### src/rtl/tank_vga_timing.sv
// VGA raster timing generator: pixel/line counters, sync and blank decode,
// frame/line markers, and delayed sync/blank copies for the pixel pipeline.
module tank_vga_timing #(
    parameter int unsigned H_VISIBLE  = 640,
    parameter int unsigned H_FRONT    = 16,
    parameter int unsigned H_SYNC     = 96,
    parameter int unsigned H_BACK     = 48,
    parameter int unsigned V_VISIBLE  = 480,
    parameter int unsigned V_FRONT    = 10,
    parameter int unsigned V_SYNC     = 2,
    parameter int unsigned V_BACK     = 33,
    parameter int unsigned PIPE_DELAY = 2
) (
    input  logic        vga_clk,
    input  logic        reset,
    output logic [9:0]  DrawX,
    output logic [9:0]  DrawY,
    output logic        blank,
    output logic        hs,
    output logic        vs,
    output logic        hs_pipe,
    output logic        vs_pipe,
    output logic        blank_pipe,
    output logic        frame_start,
    output logic        line_start,
    output logic [15:0] frame_count
);

    localparam int unsigned H_TOTAL = H_VISIBLE + H_FRONT + H_SYNC + H_BACK;
    localparam int unsigned V_TOTAL = V_VISIBLE + V_FRONT + V_SYNC + V_BACK;

    localparam logic [9:0] H_LAST   = 10'(H_TOTAL - 1);
    localparam logic [9:0] V_LAST   = 10'(V_TOTAL - 1);
    localparam logic [9:0] H_VIS    = 10'(H_VISIBLE);
    localparam logic [9:0] V_VIS    = 10'(V_VISIBLE);
    localparam logic [9:0] HS_START = 10'(H_VISIBLE + H_FRONT);
    localparam logic [9:0] HS_END   = 10'(H_VISIBLE + H_FRONT + H_SYNC);
    localparam logic [9:0] VS_START = 10'(V_VISIBLE + V_FRONT);
    localparam logic [9:0] VS_END   = 10'(V_VISIBLE + V_FRONT + V_SYNC);

    logic [9:0] next_x;
    logic [9:0] next_y;
    logic       x_wrap;
    logic       frame_wrap;

    always_comb begin
        x_wrap     = (DrawX == H_LAST);
        frame_wrap = x_wrap && (DrawY == V_LAST);
        next_x     = x_wrap ? '0 : DrawX + 10'd1;
        next_y     = DrawY;
        if (x_wrap) begin
            next_y = (DrawY == V_LAST) ? '0 : DrawY + 10'd1;
        end
    end

    // Decode from the next-state counters so the registered flags line up
    // with the registered DrawX/DrawY they describe.
    always_ff @(posedge vga_clk) begin
        if (reset) begin
            DrawX       <= '0;
            DrawY       <= '0;
            blank       <= 1'b1;
            hs          <= 1'b1;
            vs          <= 1'b1;
            frame_start <= 1'b0;
            line_start  <= 1'b0;
            frame_count <= '0;
        end else begin
            DrawX       <= next_x;
            DrawY       <= next_y;
            blank       <= (next_x < H_VIS) && (next_y < V_VIS);
            hs          <= !((next_x >= HS_START) && (next_x < HS_END));
            vs          <= !((next_y >= VS_START) && (next_y < VS_END));
            line_start  <= x_wrap;
            frame_start <= frame_wrap;
            if (frame_wrap) begin
                frame_count <= frame_count + 16'd1;
            end
        end
    end

    generate
        if (PIPE_DELAY == 0) begin : g_no_pipe
            assign hs_pipe    = hs;
            assign vs_pipe    = vs;
            assign blank_pipe = blank;
        end else begin : g_pipe
            logic [PIPE_DELAY-1:0] hs_sr;
            logic [PIPE_DELAY-1:0] vs_sr;
            logic [PIPE_DELAY-1:0] blank_sr;
            logic [PIPE_DELAY:0]   hs_cat;
            logic [PIPE_DELAY:0]   vs_cat;
            logic [PIPE_DELAY:0]   blank_cat;

            // Append the live value below the stages; dropping the top bit
            // shifts by one and works for a single-stage pipe too.
            assign hs_cat    = {hs_sr, hs};
            assign vs_cat    = {vs_sr, vs};
            assign blank_cat = {blank_sr, blank};

            always_ff @(posedge vga_clk) begin
                if (reset) begin
                    hs_sr    <= '1;
                    vs_sr    <= '1;
                    blank_sr <= '0;
                end else begin
                    hs_sr    <= hs_cat[PIPE_DELAY-1:0];
                    vs_sr    <= vs_cat[PIPE_DELAY-1:0];
                    blank_sr <= blank_cat[PIPE_DELAY-1:0];
                end
            end

            assign hs_pipe    = hs_sr[PIPE_DELAY-1];
            assign vs_pipe    = vs_sr[PIPE_DELAY-1];
            assign blank_pipe = blank_sr[PIPE_DELAY-1];
        end
    endgenerate

endmodule

### config.mk
export PLATFORM = ihp-sg13g2
export DESIGN_NAME = tank_vga_timing
export DESIGN_NICKNAME = d
export VERILOG_FILES = /design/src/rtl/tank_vga_timing.sv
export SDC_FILE = /design/constraint.sdc
export NUM_CORES = 1
export LEC_CHECK = 0
export ABC_AREA = 1
export BUFFER_PORTS_ARGS = -buffer_cell sg13g2_buf_1
export CAP_MARGIN = 0
export CORE_MARGIN = 35
export CORE_UTILIZATION = 25
export CTS_BUF_LIST = sg13g2_buf_4 sg13g2_buf_8
export DETAILED_ROUTE_END_ITERATION = 6
export GPL_ROUTABILITY_DRIVEN = 1
export PLACE_DENSITY = 0.45
export SYNTH_ARGS = -nofsm -noshare
export SYNTH_HDL_FRONTEND = slang
export SYNTH_SLANG_ARGS = --single-unit
### constraint.sdc
create_clock -name vga_clk -period 3.5 [get_ports vga_clk]
set_input_delay 0 -clock vga_clk [delete_from_list [all_inputs] [get_ports vga_clk]]
set_output_delay 0 -clock vga_clk [all_outputs]
set_load 0.01 [all_outputs]
Word level (Yosys, flattened, before mapping)
Cells that the tools add are included.

cells by class
  order comparisons = 6
  bitwise gates (word level) = 0
  divide/modulo/power cells = 0
  multiply operators = 0
  shift operators = 0
  reduce and logical (&&, ||, !) cells = 6
  add/sub/neg operators = 3
  equality and inequality tests = 2
  mux-type cells = 3

operator list
  cell                                                                           count
  10-bit two-way mux                                                             3
  10-bit by 1-bit adder with 10-bit output, second input constant                2
  10-bit == test, second input constant                                          2
  10-bit less-than comparator, second input constant                             2
  10-bit by 9-bit less-than comparator with 1-bit output, second input constant  2
  16-bit by 1-bit adder with 16-bit output, second input constant                1
  10-bit >= comparator, second input constant                                    1
  10-bit by 9-bit >= comparator with 1-bit output, second input constant         1
  1-bit logical AND                                                              4
  1-bit logical NOT                                                              2

storage, ports and cells
  bits in latches = 0
  input bits = 2
  bits in registers = 47
  memory bits (writable) = 0
  memories kept = 0
  memory bits (read-only) = 0
  output and inout bits = 44
  word-level logic and storage cells = 31

Logic depth before layout (Yosys ltp)
Gate-level depths: netlist of the first run.

  word-level depth = 6
  mapped depth = 14
  mapped depth without buffers = 14

Worst setup path before layout of the first run
Ideal clock, no wire load.

  path type = reg2reg
  start point = register DrawX[0]
  end point = register DrawY[8]
  arrival = 1183 ps
  required time = 3374 ps
  buffers on the path = 1
  period minus slack after synthesis = 1309 ps
  path slack = 2191 ps
  setup time = 126 ps
  stages on the path, launching flop included = 14
  cell sequence = dfrbpq_1 -> nand2_2 -> inv_4 -> nand2_2 -> nor2b_2 -> nand2_2 -> buf_8 -> nor2_2 -> nand4_1 -> nor2_2 -> nand2_2 -> inv_1 -> nor2_1 -> nor3_2

on the way
  cells in the longest elaborated chain, start to end = 2

ends and longest elaborated chain
  item                    RTL line  source
  from (decl)             16        output logic [9:0] DrawX,
  from (signal assigned)  69        DrawX <= next_x;
  10-bit == test          47        x_wrap = (DrawX == H_LAST);
  10-bit two-way mux      51        if (x_wrap) begin
  to (signal assigned)    70        DrawY <= next_y;
  to (decl)               17        output logic [9:0] DrawY,

Every way passes these cells.
A chain may end at the register's enable or synchronous reset.

Worst setup path after layout of the first run
  start point = register DrawX[0]
  end point = register blank

on the way
  cells in the longest elaborated chain, start to end = 4
  elaborated cells on any way between the ends = 7
  classes of those cells = 1 x add/sub; 2 x order compare; 1 x eq/ne; 2 x mux; 1 x reduce/logical

ends and longest elaborated chain
  item                                                                                                   RTL line  source
  10-bit by 1-bit adder with 10-bit output or 10-bit == test (tied branches)                             49, 47
  10-bit two-way mux, on equally long branches                                                           49, 51
  10-bit less-than comparator or 10-bit by 9-bit less-than comparator with 1-bit output (tied branches)  71        blank <= (next_x < H_VIS) && (next_y < V_VIS);
  1-bit logical AND *                                                                                    71
  to (signal assigned)                                                                                   71
  to (decl)                                                                                              18        output logic blank,

Mark *: on every way between the ends. The rest lies on a longest branch, timed or not.

==> metrics.csv, run 1 <==
metric,value,unit
hold buffers post-CTS,1,
DRC,0,
CTS tree,built,
number of buffers and inverters on the critical path,1,
Worst EP required,3620,ps
first-pass GRT wire length,12400,um
drt pass-1 iters,4,
vias,1770,
GP Congestion,0.512,
Pint,815,uW
GRT Util Overall,2.90,%
predominant post-synthesis flop cell,dfrbpq_1,
Mapped Cells,256,
"delay-heaviest family, CP",simple AND/OR/NAND/NOR gates,
cts bufs inserted,9,
drt wl/cell,22.5,um
Crit-path slowest cell,dfrbpq_1,
nets@finish,362,
Worst-path clk slew,50,ps
final period utilization,42.3,%
filler cell count,1114,
final wirelength,8080,um
vias in the first global route,1882,
Final Slew Violations,0,
post-cts sizing count,0,
Core Area,16000,um^2
yosys warns,1,
die area,39500,um^2
post-DP HPWL,6770,um
Initial Utilization,25.8,%
sw power,131,uW
clk sink count,47,
row count,33,
IO Pins,46,
unrepaired setup endpoints after global routing,no,
min cycle time layout,1480,ps
clk buf depth,2,
CP Capture Type,flip-flop,
post-synth top area share,55.5,%
Simple-Gate Fraction of Synth Area,32.8,%
postcts setup bufs,0,
Most common cell on crit path,nor2_1,
crit start category,flip-flop,
Port-buffer cells,45,
Avg Inst Size Synth,16.2,um^2
"Seq/Total Area, Yosys",55.5,%
Layout area overhead,19.4,%
pins over their fanout limit,0,
setup TNS,0,ps
sw frac,13.8,%
Vias/cell,4.93,
peak supply drop,1170,uV
"count leader, synth",dfrbpq_1,
xor/xnor share of the synthesized area,2.80,%
Gate power share,1.9,%
clock insertion delay at the later pin of the skew report,230,ps
CP max FO,5,
Max-Cap Viols,0,
tap cells,0,
max incr delay on CP,220,ps
fmax,0.675,GHz
Seq cells post-synth,47,
Worst-Margin Slew,216,ps
Layout Skew,5.63,ps
Synth area leaders,"dfrbpq_1 (56%), nor2_1 (6.5%), nand2_1 (4.7%), inv_1 (4.2%), nor3_1 (4.2%)",
final setup violation count,0,
initial antenna violation count,0,
post-synthesis cell type count,27,
CTS H-tree depth,3,
most frequent cells after synthesis,"dfrbpq_1 (47), nor2_1 (37), inv_1 (32)",
gr ovfl total,0,
share of layout cells above drive strength 1,9.47,%
Clock power frac,22.4,%
DIE WIDTH,199,um
Slew headroom,91.4,%
P_leak,0.698,uW
complex-gate fraction of the synthesized area,2.41,%
critical path class,reg2reg,
Pwr Density,191,nW/um^2
Antenna Cells,0,
status,finished clean,
largest net degree at the start of global routing,9,
crit path cell chain,nand2_2 -> inv_4 -> nand2_2 -> nor2b_2 -> nand3_1 -> nor2_1 -> xnor2_1 -> nor2_1 -> nand4_1 -> a21oi_1 -> nor2_1,
Antenna Violating Nets Remaining,0,
DRT iter0 DRCs,55,
crit path DAT,1600,ps
post-synth top area cell,dfrbpq_1,
multiplexer share of the synthesized area,0,%
final instance area,4950,um^2
post-place instance area,4800,um^2
HP Class,reg2reg,
synthesized cell area,4150,um^2
Die H,199,um
Reg power frac,75.8,%
largest family of logic cells by synthesized area,simple AND/OR/NAND/NOR gates,
Fin. Hold Viols,0,
Layout Utilization,30.8,%
Clock Tree Root,buf_4,
per-stage QoR:
step / std cells / hold slack [ps] / total power (uW) / setup WS, ps
after CTS: 359 / 264 / 961 / 2000
after global placement: 348 / 243 / 744 / 2040
final: 359 / 263 / 946 / 2020
after floorplan: 302 / 164 / 738 / 2190
after global routing: 359 / 273 / 983 / 1830
after detailed placement: 348 / 241 / 744 / 2020
sequential cells by signal, indices dropped and copies added (netlist names):
signal,cells
g_pipe.vs_sr,2
vs,1
DrawY,10
DrawX,10
frame_count,16
blank,1
line_start,1
g_pipe.blank_sr,2
g_pipe.hs_sr,2
frame_start,1
hs,1
cells in the final DEF, fill, tap and decap left out, types with 5 or more instances in the layout:
cell type and n:
nor3_1 19, nand2_1 27, a21oi_1 8, xnor2_1 5, nor4_1 5, nor2_2 6, tiehi 47, dfrbpq_1 47
nand2_2 8, buf_1 52, nand3_1 11, nor2b_1 8, nand2b_1 5, inv_1 33, nor2_1 37, buf_4 9
nand4_1 8
worst register-to-register path, stage delays in order (launching register included):
cell and delay (ps):
dfrbpq_1 220, nand2_2 70, inv_4 30, nand2_2 50
nor2b_2 110, nand3_1 210, nor2_1 150, xnor2_1 100
nor2_1 130, nand4_1 150, a21oi_1 110, nor2_1 50
metal layers:
layer	vias to the layer above	global-route usage, %	routed length, um
Metal5	-	0	0
Metal4	0	0	26
Metal3	8	5.39	3980
Metal2	735	6.27	4070
Metal1	1027	-	-
path summary, 6_finish.rpt:
kind,startpoint,end,slack [ps],cells past startpoint
max,DrawX[0],blank,2020,11
min,g_pipe.blank_sr[0],g_pipe.blank_sr[1],260,1
max reg2reg,DrawX[0],blank,2020,11
min reg2reg,g_pipe.blank_sr[0],g_pipe.blank_sr[1],260,1
area by class of cell:
cell class	count	area (um^2)	area share, %
Clock buffer	9	131	2.64
Timing Repair Buffer	53	394	7.95
Multi-Input combinational cell	167	1580	31.9
Clock inverter	1	5.44	0.110
Inverter	35	200	4.03
Sequential cell	47	2300	46.5
Tie cell	47	341	6.89
kinds of logic after synthesis:
kind of cell,Yosys count
AOI/OAI and AO/OA,11
xor gates and xnor gates,8
buffers and inverters,41
DFF,47
other,1
and+or+nand+nor,148
power groups by stage:
| stage | Combinational (uW) | Sequential [uW] | Clock, uW |
|---|---|---|---|
| after floorplan | 11.4 | 727 | 0 |
| after detailed placement | 17.4 | 727 | 0 |
| after global routing | 21.5 | 716 | 246 |
| after global placement | 17.5 | 726 | 0 |
| after CTS | 18.1 | 716 | 227 |
| final | 17.7 | 717 | 212 |
Note: power is estimated with default switching activity, not from simulation.
==> run 2: changes to the inputs <==
Clock period 3.5 ns to 1.4 ns, I/O delays scaled along.
==> run 2 against run 1 <==
  * Worst setup slack worse by 2000 ps
  * Total power increased to 2.5 times the previous value
  * Utilization grew 3.3 points
  * Register-to-register slack got worse by 2000 ps
  * Final cell count is 16% higher
  * Via count up 12%
  * Clock-buffer cell count unchanged
  * Fmax is 7.1% higher
  * Global-route usage is 0.20 points higher
  * Highest routed layer unchanged
==> metrics.csv, run 2 (synthesis results as in run 1) <==
metric,value,unit,change
status,finished clean,,
DRC,0,,unchanged
Final Non-Filler Cells,418,,+16%
IO Pins,46,,unchanged
DRT iter0 DRCs,33,,-40%
crit path cell chain,nand2_2 -> inv_4 -> nand2_2 -> nor2b_2 -> buf_1 -> nand3_1 -> nor4_2 -> nand2b_1 -> nand3_1 -> nor2_2 -> nand4_1,,
Gate power share,2.0,%,about the same
number of buffers and inverters on the critical path,2,,+1
Worst EP required,1490,ps,-2130 ps
final wirelength,8970,um,+11%
critical path class,reg2reg,,
row count,33,,unchanged
"commonest non-fill, non-tap cell in the layout",buf_1,,
most frequent cells in the layout,"buf_1 (107), tiehi (47), dfrbpq_1 (40)",,
Antenna Cells,0,,unchanged
Layout Skew,5.25,ps,-0.379 ps
Die H,199,um,unchanged
crit start category,flip-flop,,
Reg power frac,75.5,%,-0.3 points
vias,1974,,+12%
Pwr Density,433,nW/um^2,+130%
GRT Util Overall,3.10,%,+0.20 points
die area,39500,um^2,unchanged
cts bufs inserted,9,,unchanged
Fin. Hold Viols,0,,unchanged
Worst-Margin Slew,179,ps,-36.7 ps
Clock power frac,22.5,%,about the same
Final Slew Violations,0,,unchanged
final period utilization,98.7,%,+56 points
unrepaired setup endpoints after global routing,yes,,
P_leak,0.668,uW,-4.3%
DIE WIDTH,199,um,unchanged
Vias/cell,4.72,,-4.2%
sw power,334,uW,+160%
GP Congestion,0.509,,-0.47%
CP Capture Type,flip-flop,,
clk buf depth,2,,unchanged
CTS H-tree depth,3,,unchanged
post-DP HPWL,7130,um,+5.4%
Layout area overhead,32.3,%,
drt pass-1 iters,4,,unchanged
pins over their fanout limit,0,,unchanged
Clock Tree Root,buf_4,,
share of layout cells above drive strength 1,16.5,%,+7.0 points
post-place instance area,5070,um^2,+5.7%
crit path DAT,1470,ps,-130 ps
Pint,2040,uW,+150%
initial antenna violation count,0,,unchanged
max incr delay on CP,190,ps,-30 ps
largest net degree at the start of global routing,9,,unchanged
Port-buffer cells,45,,unchanged
clk sink count,47,,unchanged
nets@finish,421,,+16%
sw frac,14.1,%,+0.28 points
clock insertion delay at the later pin of the skew report,230,ps,about the same
Core Area,16000,um^2,unchanged
tap cells,0,,unchanged
"delay-heaviest family, CP",simple AND/OR/NAND/NOR gates,,
min cycle time layout,1380,ps,-98.4 ps
CP max FO,3,,-2
Initial Utilization,25.8,%,unchanged
Layout Utilization,34.2,%,+3.3 points
Worst-path clk slew,50,ps,about the same
HP Class,in2reg,,
final setup violation count,0,,unchanged
Post-Place Cells,386,,+11%
Largest register FFs,16,,unchanged
Largest regs,"frame_count (16), DrawX (10), DrawY (10)",,
peak supply drop,2650,uV,+130%
drt wl/cell,21.4,um,-4.7%
Slew headroom,92.9,%,+1.5 points
CTS tree,built,,
Antenna Violating Nets Remaining,0,,unchanged
final instance area,5480,um^2,+11%
gr ovfl total,0,,unchanged
fmax,0.723,GHz,+7.1%
hold buffers post-CTS,0,,-1
Crit-path slowest cell,dfrbpq_2,,
Max-Cap Viols,0,,unchanged
vias in the first global route,2082,,+11%
Reg with most FFs,frame_count,,
first-pass GRT wire length,13500,um,+8.9%
## run 2: cell types whose count changed in the layout (fill, tap and decap cells not counted), sizes merged
cell and change:
buf +60, dlygate4sd3 -1
## run 2: power by group through the flow
| stage | logic [uW] | registers (uW) | clock network (uW) |
|---|---|---|---|
| final | 46.8 | 1790 | 534 |
| after global routing | 55.8 | 1790 | 618 |
| after CTS | 46.5 | 1790 | 571 |
| after detailed placement | 45.1 | 1820 | 0 |
| after global placement | 45.2 | 1820 | 0 |
| after floorplan | 28.5 | 1820 | 0 |
## run 2: final timing paths
path | startpoint | cells past startpoint | slack (ps) | to
max | DrawX[0] | 11 | 20 | hs
min | reset | 2 | 40 | frame_count[5]
max reg2reg | DrawX[0] | 11 | 20 | hs
min reg2reg | g_pipe.blank_sr[0] | 1 | 260 | g_pipe.blank_sr[1]
## run 2: routing by layer
layer | global-route usage [%] | share of wire [%] | wire (um)
Metal5 | 0 | 0 | 0
Metal4 | 0 | 0.17 | 15
Metal3 | 5.49 | 47 | 4200
Metal2 | 7.06 | 53 | 4750
## run 2: layout make-up
cell class                 count  area [um^2]
multi-input combinational    167         1660
tie                           47          341
fill                        1103        10600
inverter                      35          207
clock buffer                   9          131
timing repair buffer         112          822
sequential                    47         2320
clock inverter                 1         5.44
## run 2: what timing repair did
item | CTS | global route
setup buffers | 8 | 14
cloned | 0 | 0
resized for setup | 3 | 31
setup endpoints to repair | 2 | 18
pin swaps | 6 | 19
## run 2: stage by stage
step / power, uW / setup slack, ps / setup TNS, ps / hold slack, ps
6_report: 2370 / 17.6 / 0 / 43.0
5_1_grt: 2460 / -115 / -779 / 28.9
4_1_cts: 2410 / 1.73 / 0 / 29.4
3_5_place_dp: 1860 / 3.22 / 0 / 240
3_3_place_gp: 1860 / 20.8 / 0 / 242
2_1_floorplan: 1850 / 90.8 / 0 / 164
==> run 3: changes to the inputs <==
Settings changed: CORE_UTILIZATION 25 to 40, PLACE_DENSITY 0.45 to 0.65.
==> run 3 against run 2 <==
  * Global-route usage grew 0.95 points
  * Final cell count down 3.3%
  * Combinational power increased by 1%
  * Flip-flop and latch count stayed put
  * Non-clock buffer count decreased by 14
  * Clock skew shrank 1.1 ps
  * Clock power down 1%
==> metrics.csv, run 3 (synthesis results as in run 1) <==
metric,value,unit,change
Metal3 wire length,3590,um,-14%
vias,1942,,-1.6%
Crit-path slowest cell,dfrbpq_2,,
max incr delay on CP,190,ps,about the same
Port-buffer cells,45,,unchanged
Worst-path clk slew,50,ps,about the same
share of layout cells above drive strength 1,15.6,%,-0.91 points
DRT iter0 DRCs,151,,+360%
gr ovfl total,0,,unchanged
fmax,0.733,GHz,+1.4%
clock insertion delay at the later pin of the skew report,230,ps,about the same
crit path cell chain,inv_2 -> nand2_2 -> nor4_2 -> nand2_2 -> inv_2 -> nand2_2 -> nor3_2 -> nand2_2 -> nor3_2 -> buf_2 -> buf_1 -> nor3_1,,
HP Class,reg2reg,,
GRT Util Overall,4.05,%,+0.95 points
Largest register FFs,16,,unchanged
Worst EP required,1510,ps,+20 ps
row count,26,,-21%
Die H,172,um,-14%
first-pass GRT wire length,12900,um,-4.5%
DIE WIDTH,172,um,-14%
Post-Place Cells,373,,-3.4%
CTS H-tree depth,3,,unchanged
drt wl/cell,21.4,um,-0.26%
final worst slack,36.3,ps,+18.7 ps
min cycle time layout,1360,ps,-18.7 ps
Vias/cell,4.81,,+1.8%
final wirelength,8640,um,-3.6%
"commonest non-fill, non-tap cell in the layout",buf_1,,
final period utilization,97.4,%,-1.3 points
Fin. Hold Viols,0,,unchanged
Layout Skew,4.12,ps,-1.12 ps
"delay-heaviest family, CP",simple AND/OR/NAND/NOR gates,,
initial antenna violation count,0,,unchanged
Final Non-Filler Cells,404,,-3.3%
unrepaired setup endpoints after global routing,yes,,
DRC,0,,unchanged
tap cells,0,,unchanged
crit start category,flip-flop,,
Slew headroom,92.7,%,-0.16 points
die area,29500,um^2,-25%
CP Capture Type,flip-flop,,
Clock Tree Root,buf_4,,
filler cell count,592,,-46%
status,finished clean,,
Max-Cap Viols,0,,unchanged
Pwr Density,441,nW/um^2,+1.8%
drt pass-1 iters,4,,unchanged
Core Area,10000,um^2,-38%
P_leak,0.304,uW,-54%
final instance area,5370,um^2,-2.1%
number of cells on the critical path,12,,+1
Worst Hold Margin,264,ps,+221 ps
Worst-Margin Slew,183,ps,+4.04 ps
crit path DAT,1470,ps,about the same
post-DP HPWL,6890,um,-3.4%
Most common cell on crit path,nand2_2,,
Antenna Violating Nets Remaining,0,,unchanged
final setup violation count,0,,unchanged
Layout area overhead,29.6,%,
Metal2 WL,4880,um,+2.6%
Worst Reg2Reg Path Length in Cells,12,,+1
post-place instance area,4980,um^2,-1.8%
number of buffers and inverters on the critical path,4,,+2
IO Pins,46,,unchanged
wire length on Metal4,175,um,+1100%
clk buf depth,2,,unchanged
vias in the first global route,1947,,-6.5%
Antenna Cells,0,,unchanged
Reg with most FFs,frame_count,,
CTS tree,built,,
nets@finish,407,,-3.3%
clk sink count,47,,unchanged
Largest regs,"frame_count (16), DrawX (10), DrawY (10)",,
largest net degree at the start of global routing,9,,unchanged
Final Slew Violations,0,,unchanged
most frequent cells in the layout,"buf_1 (89), tiehi (47), dfrbpq_1 (44)",,
CP max FO,4,,+1
peak supply drop,3760,uV,+42%
pins over their fanout limit,0,,unchanged
critical path class,reg2reg,,
Initial Utilization,41.5,%,+16 points
cts bufs inserted,9,,unchanged
GP Congestion,0.516,,+1.2%
Place WS,-29.1,ps,-32.3 ps
highest metal used,Metal4,,
overall power,2370,uW,-0.33%
Hold Path Stages,1,,-1
[run 3: report_power, final]
group	internal [uW]	total, uW	switching (uW)
registers	1790	1790	2.72
logic	11.3	47.5	36.1
clock network	238	526	287
total	2040	2370	326
[run 3: timing repair]
item | 4_1_cts | 5_1_grt
hold buffers | 1 | 0
cloned | 0 | 0
gates resized for setup | 0 | 25
setup buffers | 4 | 16
endpoints found under the hold margin | 4 | 0
setup endpoints to repair | 3 | 16
pin swaps | 1 | 15
[run 3: metal layers]
layer   up-vias  global-route usage [%]
Metal1     1117                       -
Metal2      801                    10.7
Metal3       24                    6.02
Metal4        0                       0
Metal5        -                       0
[run 3: per-stage QoR]
step	TNS, ps	utilization [%]
finish	0	53.7
global route	-427	53.7
CTS	0	51.6
detailed placement	-29.1	49.8
global placement	0	49.8
floorplan	0	-
[run 3: path summary, 6_finish.rpt]
kind	startpoint	to	slack, ps
worst min register to register	g_pipe.blank_sr[0]	g_pipe.blank_sr[1]	260
worst max-delay path	DrawX[7]	frame_count[9]	40
worst min-delay path	g_pipe.blank_sr[0]	g_pipe.blank_sr[1]	260
worst max register to register	DrawX[7]	frame_count[9]	40
[run 3: final cells by class]
type / instances / area [um^2] / share of cell area [%]
clock buffers: 9 / 131 / 2.43
tie cells: 47 / 341 / 6.35
clock inverters: 1 / 5.44 / 0.101
inverters: 35 / 209 / 3.88
repair buffers: 98 / 740 / 13.8
multi-input cells: 167 / 1640 / 30.5
flip-flops and latches: 47 / 2310 / 43.0
